===== src/rtl/led_matrix_tx_if.sv =====
// Word handshake between a producer and the LED matrix serializer.
// The producer offers data/latch with valid; the serializer answers with ready.
interface led_matrix_tx_if #(
    parameter int DATA_W = 16
);
    logic [DATA_W-1:0] data;
    logic              latch;
    logic              valid;
    logic              ready;

    modport master (output data, output latch, output valid, input ready);
    modport slave  (input data, input latch, input valid, output ready);
endinterface


===== src/rtl/led_matrix_tx.sv =====
// Serializer for the LED matrix driver load interface (din, dclk, strobe).
// Words are shifted out MSB-first; each bit spends DIV cycles with dclk low
// (setup) and DIV cycles with dclk high (hold). An optional strobe pulse of
// DIV cycles follows the last bit to latch the receiver's shift register.
module led_matrix_tx #(
    parameter int DATA_W = 16,
    parameter int DIV    = 4
) (
    input  logic             clk,
    input  logic             rst_n,
    input  logic             ena,
    led_matrix_tx_if.slave   bus,
    output logic             din,
    output logic             dclk,
    output logic             strobe,
    output logic             busy
);
    localparam int PH_W  = $clog2(DIV) + 1;
    localparam int BIT_W = $clog2(DATA_W) + 1;
    localparam logic [PH_W-1:0]  PH_LOAD  = PH_W'(DIV - 1);
    localparam logic [BIT_W-1:0] BIT_LOAD = BIT_W'(DATA_W - 1);

    typedef enum logic [1:0] {IDLE, LOW, HIGH, STROB} state_t;

    state_t              state_q;
    logic [DATA_W-1:0]   shift_q;
    logic [DATA_W-1:0]   shift_d;
    logic [BIT_W-1:0]    bit_q;
    logic [PH_W-1:0]     phase_q;
    logic                latch_flag_q;
    logic                din_q;
    logic                dclk_q;
    logic                strobe_q;

    // Next shift register contents when advancing to the following bit.
    assign shift_d = shift_q << 1;

    // NOTE: ready is combinational so it drops in the same cycle ena or rst_n
    // goes low; it only depends on registered state plus those two inputs.
    assign bus.ready = rst_n && ena && (state_q == IDLE);

    assign din    = din_q;
    assign dclk   = dclk_q;
    assign strobe = strobe_q;
    assign busy   = (state_q != IDLE);

    // Transfer FSM with registered serial outputs; ena low freezes everything.
    always_ff @(posedge clk or negedge rst_n) begin
        if (!rst_n) begin
            state_q      <= IDLE;
            shift_q      <= '0;
            bit_q        <= '0;
            phase_q      <= '0;
            latch_flag_q <= 1'b0;
            din_q        <= 1'b0;
            dclk_q       <= 1'b0;
            strobe_q     <= 1'b0;
        end else if (ena) begin
            // NOTE: non-blocking assignments throughout, so every branch sees
            // the pre-edge values of state and counters.
            case (state_q)
                IDLE: begin
                    if (bus.valid) begin
                        shift_q      <= bus.data;
                        latch_flag_q <= bus.latch;
                        bit_q        <= BIT_LOAD;
                        phase_q      <= PH_LOAD;
                        din_q        <= bus.data[DATA_W-1];
                        state_q      <= LOW;
                    end
                end
                LOW: begin
                    if (phase_q == '0) begin
                        phase_q <= PH_LOAD;
                        dclk_q  <= 1'b1;
                        state_q <= HIGH;
                    end else begin
                        phase_q <= phase_q - PH_W'(1);
                    end
                end
                HIGH: begin
                    if (phase_q == '0) begin
                        phase_q <= PH_LOAD;
                        dclk_q  <= 1'b0;
                        if (bit_q != '0) begin
                            shift_q <= shift_d;
                            bit_q   <= bit_q - BIT_W'(1);
                            din_q   <= shift_d[DATA_W-1];
                            state_q <= LOW;
                        end else if (latch_flag_q) begin
                            din_q    <= 1'b0;
                            strobe_q <= 1'b1;
                            state_q  <= STROB;
                        end else begin
                            din_q   <= 1'b0;
                            state_q <= IDLE;
                        end
                    end else begin
                        phase_q <= phase_q - PH_W'(1);
                    end
                end
                STROB: begin
                    if (phase_q == '0) begin
                        strobe_q <= 1'b0;
                        state_q  <= IDLE;
                    end else begin
                        phase_q <= phase_q - PH_W'(1);
                    end
                end
                default: state_q <= IDLE;
            endcase
        end
    end
endmodule


===== src/flat_wrapper.sv =====
// flat-port wrapper written by rule: the top's interface ports become plain ports
module led_matrix_tx_flat 
#(
    parameter int DATA_W = 16,
    parameter int DIV    = 4
)
  (clk, rst_n, ena, din, dclk, strobe, busy, bus_data, bus_latch, bus_valid, bus_ready);
  led_matrix_tx_if #(.DATA_W(DATA_W)) bus_i ();
  input  logic clk;
  input  logic rst_n;
  input  logic ena;
  output logic din;
  output logic dclk;
  output logic strobe;
  output logic busy;
  input wire logic [$bits(bus_i.data)-1:0] bus_data;
  input wire logic [$bits(bus_i.latch)-1:0] bus_latch;
  input wire logic [$bits(bus_i.valid)-1:0] bus_valid;
  output wire logic [$bits(bus_i.ready)-1:0] bus_ready;
  assign bus_i.data = bus_data;
  assign bus_i.latch = bus_latch;
  assign bus_i.valid = bus_valid;
  assign bus_ready = bus_i.ready;
  led_matrix_tx #(.DATA_W(DATA_W), .DIV(DIV)) u_core (.clk(clk), .rst_n(rst_n), .ena(ena), .bus(bus_i), .din(din), .dclk(dclk), .strobe(strobe), .busy(busy));
endmodule

===== config.mk =====
export PLATFORM = ihp-sg13g2
export DESIGN_NAME = led_matrix_tx_flat
export DESIGN_NICKNAME = d
export VERILOG_FILES = /design/src/rtl/led_matrix_tx_if.sv /design/src/rtl/led_matrix_tx.sv /design/src/flat_wrapper.sv
export SDC_FILE = /design/constraint.sdc
export NUM_CORES = 1
export LEC_CHECK = 0
export BUFFER_PORTS_ARGS = -buffer_cell sg13g2_buf_4
export CAP_MARGIN = 25
export CORE_UTILIZATION = 56
export DETAILED_ROUTE_END_ITERATION = 8
export PLACE_DENSITY = 0.89
export SLEW_MARGIN = 20
export SYNTH_ARGS = -nofsm -noshare
export SYNTH_HDL_FRONTEND = slang
export SYNTH_SLANG_ARGS = --single-unit

===== constraint.sdc =====
create_clock -name clk -period 1.75 [get_ports clk]
set_clock_uncertainty 0.15 [all_clocks]
set_input_delay 0.0875 -clock clk [delete_from_list [all_inputs] [get_ports clk]]
set_output_delay 0.0875 -clock clk [all_outputs]
set_load 0.01 [all_outputs]

[Yosys cells after proc, flatten, opt, wreduce, memory -nomap -nowiden]
Index checks and enable logic that the tools add are counted.
Storage, ports and cells
  flip-flop bits (word level): 29
  bits in latches: 0
  RAM bits: 0
  memory bits (read-only): 0
  input bits: 21
  output and inout port bits: 5
  word-level logic and storage cells: 68
  memories kept: 0
Cells by class
  add/sub/neg operators: 2
  multiply operators: 0
  div/mod/pow operators: 0
  order comparisons: 0
  equal/unequal tests: 11
  shifts and indexed selects: 0
  muxes and demuxes: 30
  bitwise operators: 0
  reduce and logical (&&, ||, !) cells: 17
Operator list (number)
  $mux W15: 3
  $pmux W15 S2: 1
  $mux W5: 3
  $mux W2: 6
  $ne A2 B1 Y1 const B: 5
  $pmux W5 S2: 1
  $reduce_and A5 Y1: 2
  $mux W3: 3
  $pmux W3 S3: 1
  $mux W1: 8
  $pmux W2 S4: 1
  $reduce_and A4 Y1: 2
  $reduce_bool A2 Y1: 4
  $ne A2 B2 Y1 const B: 3
  $pmux W1 S2: 3
  $reduce_and A3 Y1: 2
  $reduce_and A6 Y1: 1
  $reduce_bool A5 Y1: 1
  $sub A5 B1 Y5 const B: 1
  $eq A2 B2 Y1 const B: 2
  $logic_not A3 Y1: 1
  $sub A3 B1 Y3 const B: 1
  $eq A2 B1 Y1 const B: 1
  $logic_and A1 B1 Y1: 2
  2 further kinds: 2

[Longest topological paths before layout]
Gate-level depths: netlist (run 1).
  depth after elaboration: 4
  gate-level depth with buffers: 6
  gate-level depth less buffers: 5

[Worst setup path before layout (run 1)]
Ideal clock, no wire load.
  path kind: register -> register
  start point: register u_core.phase_q[0]
  end point: register u_core.shift_q[1]
  library setup time: 0.122 ns
  arrival: 0.978 ns
  required time: 1.478 ns
  path slack: 0.501 ns
  cell stages (with the launch flop): 7
  path buffers: 2
  period minus slack after synthesis: 1.249 ns
  cells stage by stage: dfrbpq_1 > or3_1 > buf_4 > a21o_1 > a21oi_2 > buf_8 > mux2_1
Between the ends
  longest elaborated chain between the ends: 3
RTL lines
  start, declared: line led_matrix_tx.sv:29  | logic [PH_W-1:0] phase_q;
  start signal, assigned: line led_matrix_tx.sv:78  | phase_q <= phase_q - PH_W'(1);
  start signal, assigned: line led_matrix_tx.sv:99  | phase_q <= phase_q - PH_W'(1);
  start signal, assigned: line led_matrix_tx.sv:107  | phase_q <= phase_q - PH_W'(1);
  $logic_not A3 Y1: line led_matrix_tx.sv:82  | if (phase_q == '0) begin
  $ne A2 B1 Y1 (no source line)
  $reduce_and A5 Y1 (no source line)
  end signal, assigned: line led_matrix_tx.sv:64  | shift_q <= bus.data;
  end signal, assigned: line led_matrix_tx.sv:86  | shift_q <= shift_d;
  end, declared: line led_matrix_tx.sv:26  | logic [DATA_W-1:0] shift_q;
No other way between the ends.
A chain may end at the register's enable or synchronous reset.

[Final worst setup path (run 1)]
  start point: input port ena
  end point: register u_core.shift_q[6]
Between the ends
  longest elaborated chain between the ends: 1
RTL lines
  start, declared: line flat_wrapper.sv:11  | input logic ena;
  $reduce_and A5 Y1 (no source line)
No other way between the ends.

==> results of run 1 <==
-- cell type report --
cell class	instances	area share (%)
clock buffers	9	3.82
inverters	10	1.59
repair buffers	42	15.5
clock inverters	3	0.477
flip-flops and latches	29	41.5
multi-input cells	107	37.1
-- cell families (layout without fill, tap and decap cells) --
family	Yosys count	after routing	synth area share, %
AND/OR/NAND/NOR	45	45	14.5
AO/OA/AOI/OAI	34	34	12.1
flip-flops	29	29	50.1
multiplexers	28	28	18.2
buffers and inverters	16	64	5.18
-- metrics by stage --
stage               setup WS [ns]  instances  utilization, %  instance area [µm²]  hold slack, ns
floorplan                   0.501        152               -                 2840         0.00919
CTS                         0.233        200            71.3                 3420         0.00822
global route                0.133        200            71.3                 3420         0.00283
finish                      0.207        200            71.3                 3420          0.0122
detailed placement          0.305        183            66.6                 3200           0.118
global placement            0.369        183            66.6                 3200           0.113
-- report_power, final --
group          switching (mW)  internal [mW]
clock                   0.157          0.193
combinational           0.341          0.409
sequential              0.135           1.28
-- flip-flops by register name, summed over array words and instances (netlist names) --
| register | count |
|---|---|
| u_core.bit_q | 5 |
| u_core.state_q | 2 |
| u_core.dclk | 1 |
| u_core.strobe | 1 |
| u_core.latch_flag_q | 1 |
| u_core.shift_q | 15 |
| u_core.din | 1 |
| u_core.phase_q | 3 |
-- critical path, stage by stage --
cell and delay (ns):
dlygate4sd3_1 0.35, buf_4 0.11, nor2b_1 0.14, nand2b_2 0.13, a21oi_2 0.20, buf_1 0.24
mux2_1 0.22
-- layer usage --
metal,global-route usage (%),part of all wire [%],up-vias
Metal1,-,-,658
Metal2,18.8,55,593
Metal3,9.92,39,66
Metal4,0.174,6.0,0
Metal5,0,0,-
-- Yosys cell counts, drive strengths merged --
cell type | number | share of area [%]
nand2b | 5 | 1.8
o21ai | 17 | 5.4
a22oi | 1 | 0.38
dfrbpq | 29 | 50
nor2b | 3 | 0.96
buf | 6 | 3.3
a21oi | 10 | 3.4
a21o | 3 | 1.3
nand2 | 6 | 1.5
mux2 | 28 | 18
inv | 10 | 1.9
nand4 | 1 | 0.38
nor3 | 8 | 3.1
and3 | 2 | 0.90
and2 | 2 | 0.64
or3 | 1 | 0.45
a221oi | 3 | 1.5
nor2 | 12 | 3.1
or2 | 1 | 0.38
nand3 | 4 | 1.3
-- path summary, 6_finish.rpt --
check / to / cells after the start / slack [ns] / start
setup / recovery: u_core.shift_q[6] / 7 / 0.21 / ena
hold / removal: u_core.shift_q[7] / 3 / 0.01 / bus_data[7]
setup reg to reg: u_core.shift_q[6] / 5 / 0.26 / u_core.phase_q[0]
hold reg to reg: u_core.bit_q[4] / 1 / 0.14 / u_core.bit_q[4]
max in group asynchronous: u_core.shift_q[10] / 4 / 0.66 / rst_n
min in group asynchronous: u_core.state_q[1] / 2 / 0.30 / rst_n
-- placed cells by master (no fill, tap or decap) --
cell type,instances
a21o_1,3
a21oi_1,9
a21oi_2,1
a221oi_1,3
a22oi_1,1
and2_1,2
and3_1,2
buf_1,12
buf_4,34
dfrbpq_1,29
dlygate4sd3_1,5
inv_1,13
mux2_1,23
mux2_2,5
nand2_1,6
nand2b_1,4
nand2b_2,1
nand3_1,4
nand4_1,1
nor2_1,12
nor2b_1,3
nor3_1,6
nor3_2,2
o21ai_1,17
or2_2,1
or3_1,1
-- timing repair --
item,in CTS,in global routing
endpoints found under the hold margin,9,0
hold buffers,5,0
endpoints found under the setup margin,0,0
==> qor.yml, run 1 <==
drive_gt1_share_pct: 22.0
drt-initial-drc-count: 147
cts_resized: 0
status: "complete, no violations"
die-area_um2: 11300
timing.fmax_ghz: 0.648
root_buffer: "buf_4"
dpl.hpwl_um: 3920
multiInputGateArea_um2: 1270
core-area_um2: 4800
hold_viol_final: 0
h-tree-depth: 3
worst_slew_pin_slew_ns: 0.260
nets: 220
path_max_fanout: 7
ys_warn_count: 1
wl_per_cell_um: 25.2
seq_area_frac_synth_pct: 50.1
clk_latency_ns: 0.21
insertedDiodeCount: 0
grt_setup_unrepaired: "no"
cts_buffers: 9
grt_pass1_wl_um: 8370
peakVddDrop_mv: 5.82
initial_utilization_pct: 59.1
drt_pass1_iterations: 4
metal4WireLength_um: 302
metal3_length_um: 1980
cp_data_required_time_ns: 1.69
num_vias: 1317
nFillCells: 198
drv_fanout: 0
drc: 0
hp-class: "in2reg"
relSlewSlack_pct: 89.6
p_leak_nw: 115
syn2layout_area_growth_pct: 20.7
die_y_um: 106
finalCritPeriodShare_pct: 88.2
pin_count: 26
clock_path_buffers: 2
finalCriticalPeriod_ns: 1.54
ff_latch_area_um2: 1420
synthesis.area_um2: 2840
die_x_um: 106
antenna_found_initial: 0
powerDensity_nw_per_um2: 735
syn_nets: 173
ys_types: 27
cts.sinks: 29
crit_path_end_kind: "register"
rows: 18
cts_setup_buffers: 0
clk_pin_slew_ns: 0.04
worstSetupPathType: "in2reg"
setup-violations-final: 0
drtAntennaViolNets: 0
arrival_ns: 1.48
drv_slew: 0
place_congestion: 0.459
total_power_mw: 2.52
viasPerCell: 6.59
synthCells: 152
io_buffer_count: 25
final.setup.tns_ns: 0
overflow: 0
maxCapViolCount: 0
grt_max_degree: 9
cp-start-kind: "input pin"
grt_pass1_vias: 1331
gr-usage-all-layers_pct: 6.95
routed_wl_um: 5030
cts_tree: "done"
syn_avg_cell_area_um2: 18.7
nWellTaps: 0
ys_ff_latch: 29
drt-metal2-wl_um: 2750
Power figures use the tool's default switching activity.
==> inputs of run 2 (changes only) <==
- ABC_CLOCK_PERIOD_IN_PS: unset -> 1750
- RECOVER_POWER: unset -> 100
==> run 2 against run 1 <==
Effect of this change:
- non-clock buffer count is the same
- flip-flop and latch count unchanged
- combinational power down 3.1%
- clock-buffer cell count unchanged
- critical path depth did not move
- worst setup slack better by 0.0028 ns
- maximum frequency rose by 0.18%
- final cell count did not move
- sequential power is essentially flat
- total power down 0.95%
- first-iteration DRC count increased by 2.7%
- largest cell class unchanged
- highest routed layer unchanged
==> qor.yml, run 2 (synthesis results as in run 1) <==
nFillCells: 202  # +2.0%
num_vias: 1322  # +0.38%
final_common_cell: "dfrbpq_1"
layout.cells.non_filler: 200  # unchanged
drt_pass1_iterations: 4  # unchanged
syn2layout_area_growth_pct: 19.6
h-tree-depth: 3  # unchanged
rows: 18  # unchanged
routed_wl_um: 5050  # +0.44%
p_leak_nw: 115  # +0.34%
cts_tree: "done"
cts_resized: 0  # unchanged
drt-initial-drc-count: 151  # +2.7%
grt_max_degree: 9  # unchanged
viasPerCell: 6.61  # +0.38%
nets: 220  # unchanged
cp_data_required_time_ns: 1.69  # about the same
timing.fmax_ghz: 0.649  # +0.18%
clock_path_buffers: 2  # unchanged
slowest_stage: "dlygate4sd3_1"
wl_per_cell_um: 25.3  # +0.44%
antenna_found_initial: 0  # unchanged
drc: 0  # unchanged
powerDensity_nw_per_um2: 734  # about the same
layout_common_cells: "dfrbpq_1, buf_4, mux2_1, o21ai_1, buf_1"
insertedDiodeCount: 0  # unchanged
crit_path_end_kind: "register"
maxCapViolCount: 0  # unchanged
drv_slew: 0  # unchanged
die_x_um: 106  # unchanged
pin_count: 26  # unchanged
root_buffer: "buf_4"
place_inst: 183  # unchanged
clk_pin_slew_ns: 0.04  # about the same
worst_slew_pin_slew_ns: 0.255  # -0.00493 ns
drv_fanout: 0  # unchanged
cp_cell_sequence: "dlygate4sd3_1 > buf_4 > nor2b_1 > nand2b_2 > a21oi_2 > buf_1 > mux2_1"
cp-start-kind: "input pin"
setup-violations-final: 0  # unchanged
cts_setup_buffers: 0  # unchanged
dpl.hpwl_um: 3920  # unchanged
drive_gt1_share_pct: 19.0  # -3.0 points
core-area_um2: 4800  # unchanged
whs_ns: 0.0113  # -0.000827 ns
finalCritPeriodShare_pct: 88.0  # -0.16 points
total_power_mw: 2.49  # -0.95%
arrival_ns: 1.48  # about the same
cts.sinks: 29  # unchanged
final.setup.tns_ns: 0  # unchanged
final_core_util_pct: 70.7  # -0.60 points
drtAntennaViolNets: 0  # unchanged
clk_latency_ns: 0.21  # about the same
cts_buffers: 9  # unchanged
grt_pass1_wl_um: 8370  # unchanged
largest_register_ffs: 15  # unchanged
die_y_um: 106  # unchanged
nWellTaps: 0  # unchanged
grt_pass1_vias: 1331  # unchanged
regMostFlops: "u_core.shift_q"
place_congestion: 0.459  # unchanged
io_buffer_count: 25  # unchanged
status: "complete, no violations"
reg_top3: "u_core.shift_q (15), u_core.bit_q (5), u_core.phase_q (3)"
relSlewSlack_pct: 89.8  # +0.20 points
peakVddDrop_mv: 5.82  # about the same
path_max_fanout: 7  # unchanged
gr-usage-all-layers_pct: 6.95  # unchanged
hold_viol_final: 0  # unchanged
initial_utilization_pct: 59.1  # unchanged
max_stage_delay_ns: 0.36  # about the same
worstSetupPathType: "in2reg"
grt_setup_unrepaired: "no"
die-area_um2: 11300  # unchanged
overflow: 0  # unchanged
finalCriticalPeriod_ns: 1.54  # -0.00276 ns
hp-class: "in2reg"
run 2: changes by cell type in the layout (fill, tap and decap cells not counted), sizes merged:
cell	before	now
dlygate4sd2	0	2
buf	46	44
run 2: worst max-delay path, delay by kind of cell:
kind	cells	cell delay [ns]
compound gates	1	0.20
simple gates	2	0.27
mux	1	0.22
buf+inv	3	0.71
run 2: layer usage:
metal   wire, µm  GRT usage (%)  part of all wire [%]  vias up
Metal1         -              -                     -      657
Metal2      2750           18.8                    54      601
Metal3      1980           9.92                    39       64
Metal4       325          0.174                   6.4        0
Metal5         0              0                     0        -
run 2: layout make-up:
type / count / area (µm²) / area share (%)
Clock buffer: 9 / 131 / 3.85
Clock inverter: 3 / 16.3 / 0.481
Timing Repair Buffer: 42 / 503 / 14.8
Inverter: 10 / 54.4 / 1.60
Sequential cell: 29 / 1420 / 41.8
Multi-Input combinational cell: 107 / 1270 / 37.4
run 2: power breakdown:
group / total, mW / internal, mW / switching [mW]
Combinational: 0.727 / 0.389 / 0.338
Sequential: 1.42 / 1.28 / 0.134
Clock: 0.350 / 0.193 / 0.157
Total: 2.49 / 1.86 / 0.630
run 2: metrics by stage:
stage / area, µm² / setup slack, ns
floorplan: 2840 / 0.501
global placement: 3200 / 0.369
detailed placement: 3200 / 0.305
CTS: 3420 / 0.233
global route: 3390 / 0.133
finish: 3390 / 0.209
run 2: worst paths after layout:
| check | slack (ns) | endpoint | depth (start not counted) | startpoint |
|---|---|---|---|---|
| hold reg to reg | 0.14 | u_core.strobe | 2 | u_core.strobe |
| setup reg to reg | 0.26 | u_core.shift_q[6] | 5 | u_core.phase_q[0] |
| setup / recovery | 0.21 | u_core.shift_q[6] | 7 | ena |
| hold / removal | 0.01 | u_core.shift_q[7] | 3 | bus_data[7] |
| max in group asynchronous | 0.59 | u_core.shift_q[10] | 4 | rst_n |
| min in group asynchronous | 0.36 | u_core.state_q[1] | 2 | rst_n |
run 2: repair_timing:
action                                  4_1_cts  5_1_grt
endpoints found under the setup margin        0        0
hold buffers                                  5        0
endpoints found under the hold margin         9        0
==> inputs of run 3 (changes only) <==
- ABC_AREA: unset -> 1
- PLACE_DENSITY: 0.89 -> 0.9
==> run 3 against run 2 <==
Effect of this change:
- non-clock buffer count rose by 14
- synthesized cell count rose by 19%
- global-route usage rose by 0.18 points
- sequential share of layout area fell by 1.4 points
- critical path type is now reg2reg
- critical endpoint is now u_core.bit_q[1]
==> qor.yml, run 3 <==
status: "complete, no violations"
setup_ws_ns: 0.250  # +0.0401 ns
hold_viol_final: 0  # unchanged
place_inst: 212  # +16%
design_area_um2: 3510  # +3.4%
synthTopCellsByCount: "o21ai_1, nand2_1, dfrbpq_1, nand2b_1, inv_1"
drt_pass1_iterations: 4  # unchanged
num_vias: 1413  # +6.9%
cts_setup_buffers: 0  # unchanged
peakVddDrop_mv: 6.90  # +18%
routed_wl_um: 5000  # -1.1%
total_power_mw: 2.62  # +5.0%
nets: 262  # +19%
synth.area.top_cells: "dfrbpq_1, o21ai_1, nand2_1"
p_leak_nw: 101  # -13%
final.setup.tns_ns: 0  # unchanged
layout_common_cells: "o21ai_1, nand2_1, buf_4, dfrbpq_1, dlygate4sd3_1"
initial_utilization_pct: 58.5  # -0.64 points
grt_max_degree: 9  # unchanged
syn_avg_cell_area_um2: 15.3  # -18%
reg2reg_slack_ns: 0.25  # about the same
ys_ff_latch: 29  # unchanged
path_max_fanout: 8  # +1
rows: 18  # unchanged
arrival_ns: 1.43  # -0.05 ns
synthesis.area_um2: 2770  # -2.4%
dp_slack_ns: 0.348  # +0.0435 ns
cts_resized: 0  # unchanged
final_common_cell: "o21ai_1"
clk_pin_slew_ns: 0.04  # about the same
io_buffer_count: 25  # unchanged
nWellTaps: 0  # unchanged
largest_register_ffs: 15  # unchanged
ys_warn_count: 1  # unchanged
worst_slew_pin_slew_ns: 0.247  # -0.00782 ns
timing.rr.end: "u_core.bit_q[1]"
finalCritPeriodShare_pct: 85.7  # -2.3 points
h-tree-depth: 3  # unchanged
cts_hold_buf: 18  # +13
grt_pass1_wl_um: 8490  # +1.5%
crit_path_end_kind: "register"
insertedDiodeCount: 0  # unchanged
die_x_um: 105  # -0.82%
drive_gt1_share_pct: 15.7  # -3.3 points
cts.sinks: 29  # unchanged
post_dp_cell_area_um2: 3110  # -2.6%
setup-violations-final: 0  # unchanged
timing.fmax_ghz: 0.666  # +2.7%
synth_ff_type: "dfrbpq_1"
powerDensity_nw_per_um2: 746  # +1.5%
root_buffer: "buf_4"
hp-class: "in2reg"
final_core_util_pct: 74.1  # +3.4 points
grt_setup_unrepaired: "no"
drv_fanout: 0  # unchanged
syn_nets: 202  # +17%
relSlewSlack_pct: 90.1  # +0.31 points
place_congestion: 0.506  # +10%
reg2reg_from: "u_core.state_q[0]"
cts_tree: "done"
crit_path_start: "u_core.state_q[0]"
synthCells: 181  # +19%
drt-initial-drc-count: 67  # -56%
wl_per_cell_um: 20.7  # -18%
crit_end: "u_core.bit_q[1]"
seq_area_frac_synth_pct: 51.3  # +1.2 points
die_y_um: 105  # -0.82%
cts_buffers: 9  # unchanged
synth_top_cell_area_share_pct: 51.3  # +1.2 points
synth_top_cell_by_area: "dfrbpq_1"
clock_path_buffers: 2  # unchanged
maxCapViolCount: 0  # unchanged
die-area_um2: 11100  # -1.6%
r2r_cells: 7  # +2
drtAntennaViolNets: 0  # unchanged
cp-start-kind: "register"
dpl.hpwl_um: 3940  # +0.42%
drc: 0  # unchanged
worstSetupPathType: "reg2reg"
gr-usage-all-layers_pct: 7.13  # +0.18 points
synth_most_common_cell: "o21ai_1"
pin_count: 26  # unchanged
whs_ns: 0.00868  # -0.00266 ns
overflow: 0  # unchanged
ys_types: 21  # -22%
core-area_um2: 4740  # -1.4%
viasPerCell: 5.84  # -12%
reg_top3: "u_core.shift_q (15), u_core.bit_q (5), u_core.phase_q (3)"
layout.cells.non_filler: 242  # +21%
grt_pass1_vias: 1416  # +6.4%
drv_slew: 0  # unchanged
clk_latency_ns: 0.21  # about the same
finalCriticalPeriod_ns: 1.50  # -0.0401 ns
antenna_found_initial: 0  # unchanged
cp_data_required_time_ns: 1.67  # -0.02 ns
regMostFlops: "u_core.shift_q"
syn2layout_area_growth_pct: 26.8
## run 3: power breakdown
part / internal, mW / switching [mW] / total, mW
clock: 0.192 / 0.152 / 0.345
sequential: 1.30 / 0.122 / 1.43
combinational: 0.371 / 0.474 / 0.846
## run 3: how the worst min path moves through the flow
stage | start | end | slack (ns) | cells past startpoint
floorplan | rst_n | u_core.bit_q[0] | 0.03 | 0
global placement | bus_data[0] | u_core.shift_q[0] | 0.12 | 3
detailed placement | bus_data[0] | u_core.shift_q[0] | 0.12 | 3
CTS | ena | u_core.dclk | 0.002 | 5
global route | bus_data[15] | u_core.din | 0.001 | 4
finish | ena | u_core.strobe | 0.009 | 5
## run 3: worst max-delay path, stage by stage (launching register included)
cell	delay, ns
dfrbpq_1	0.26
nor2_1	0.16
nand2_1	0.06
nand2_1	0.10
nor3_2	0.18
nand2_2	0.16
buf_1	0.17
o21ai_1	0.13
## run 3: routing by layer
metal	vias up	GRT usage [%]	routed length, µm
Metal3	39	10.6	2090
Metal2	640	18.8	2720
Metal5	-	0	0
Metal4	0	0.178	191
Metal1	734	-	-
## run 3: cells by family (layout without fill, tap and decap cells)
logic type	count (synthesis)	in the layout	share of synthesized area, %
AOI/OAI and AO/OA	46	46	15.1
muxes	1	1	0.655
and+or+nand+nor	82	82	25.3
DFF	29	29	51.3
buffers and inverters	23	84	7.60
## run 3: cell type report
cell class,count,area [µm²]
Fill cell,223,1220
Clock buffer,9,131
Multi-Input combinational cell,129,1130
Inverter,16,94.3
Sequential cell,29,1420
Clock inverter,3,16.3
Timing Repair Buffer,56,722
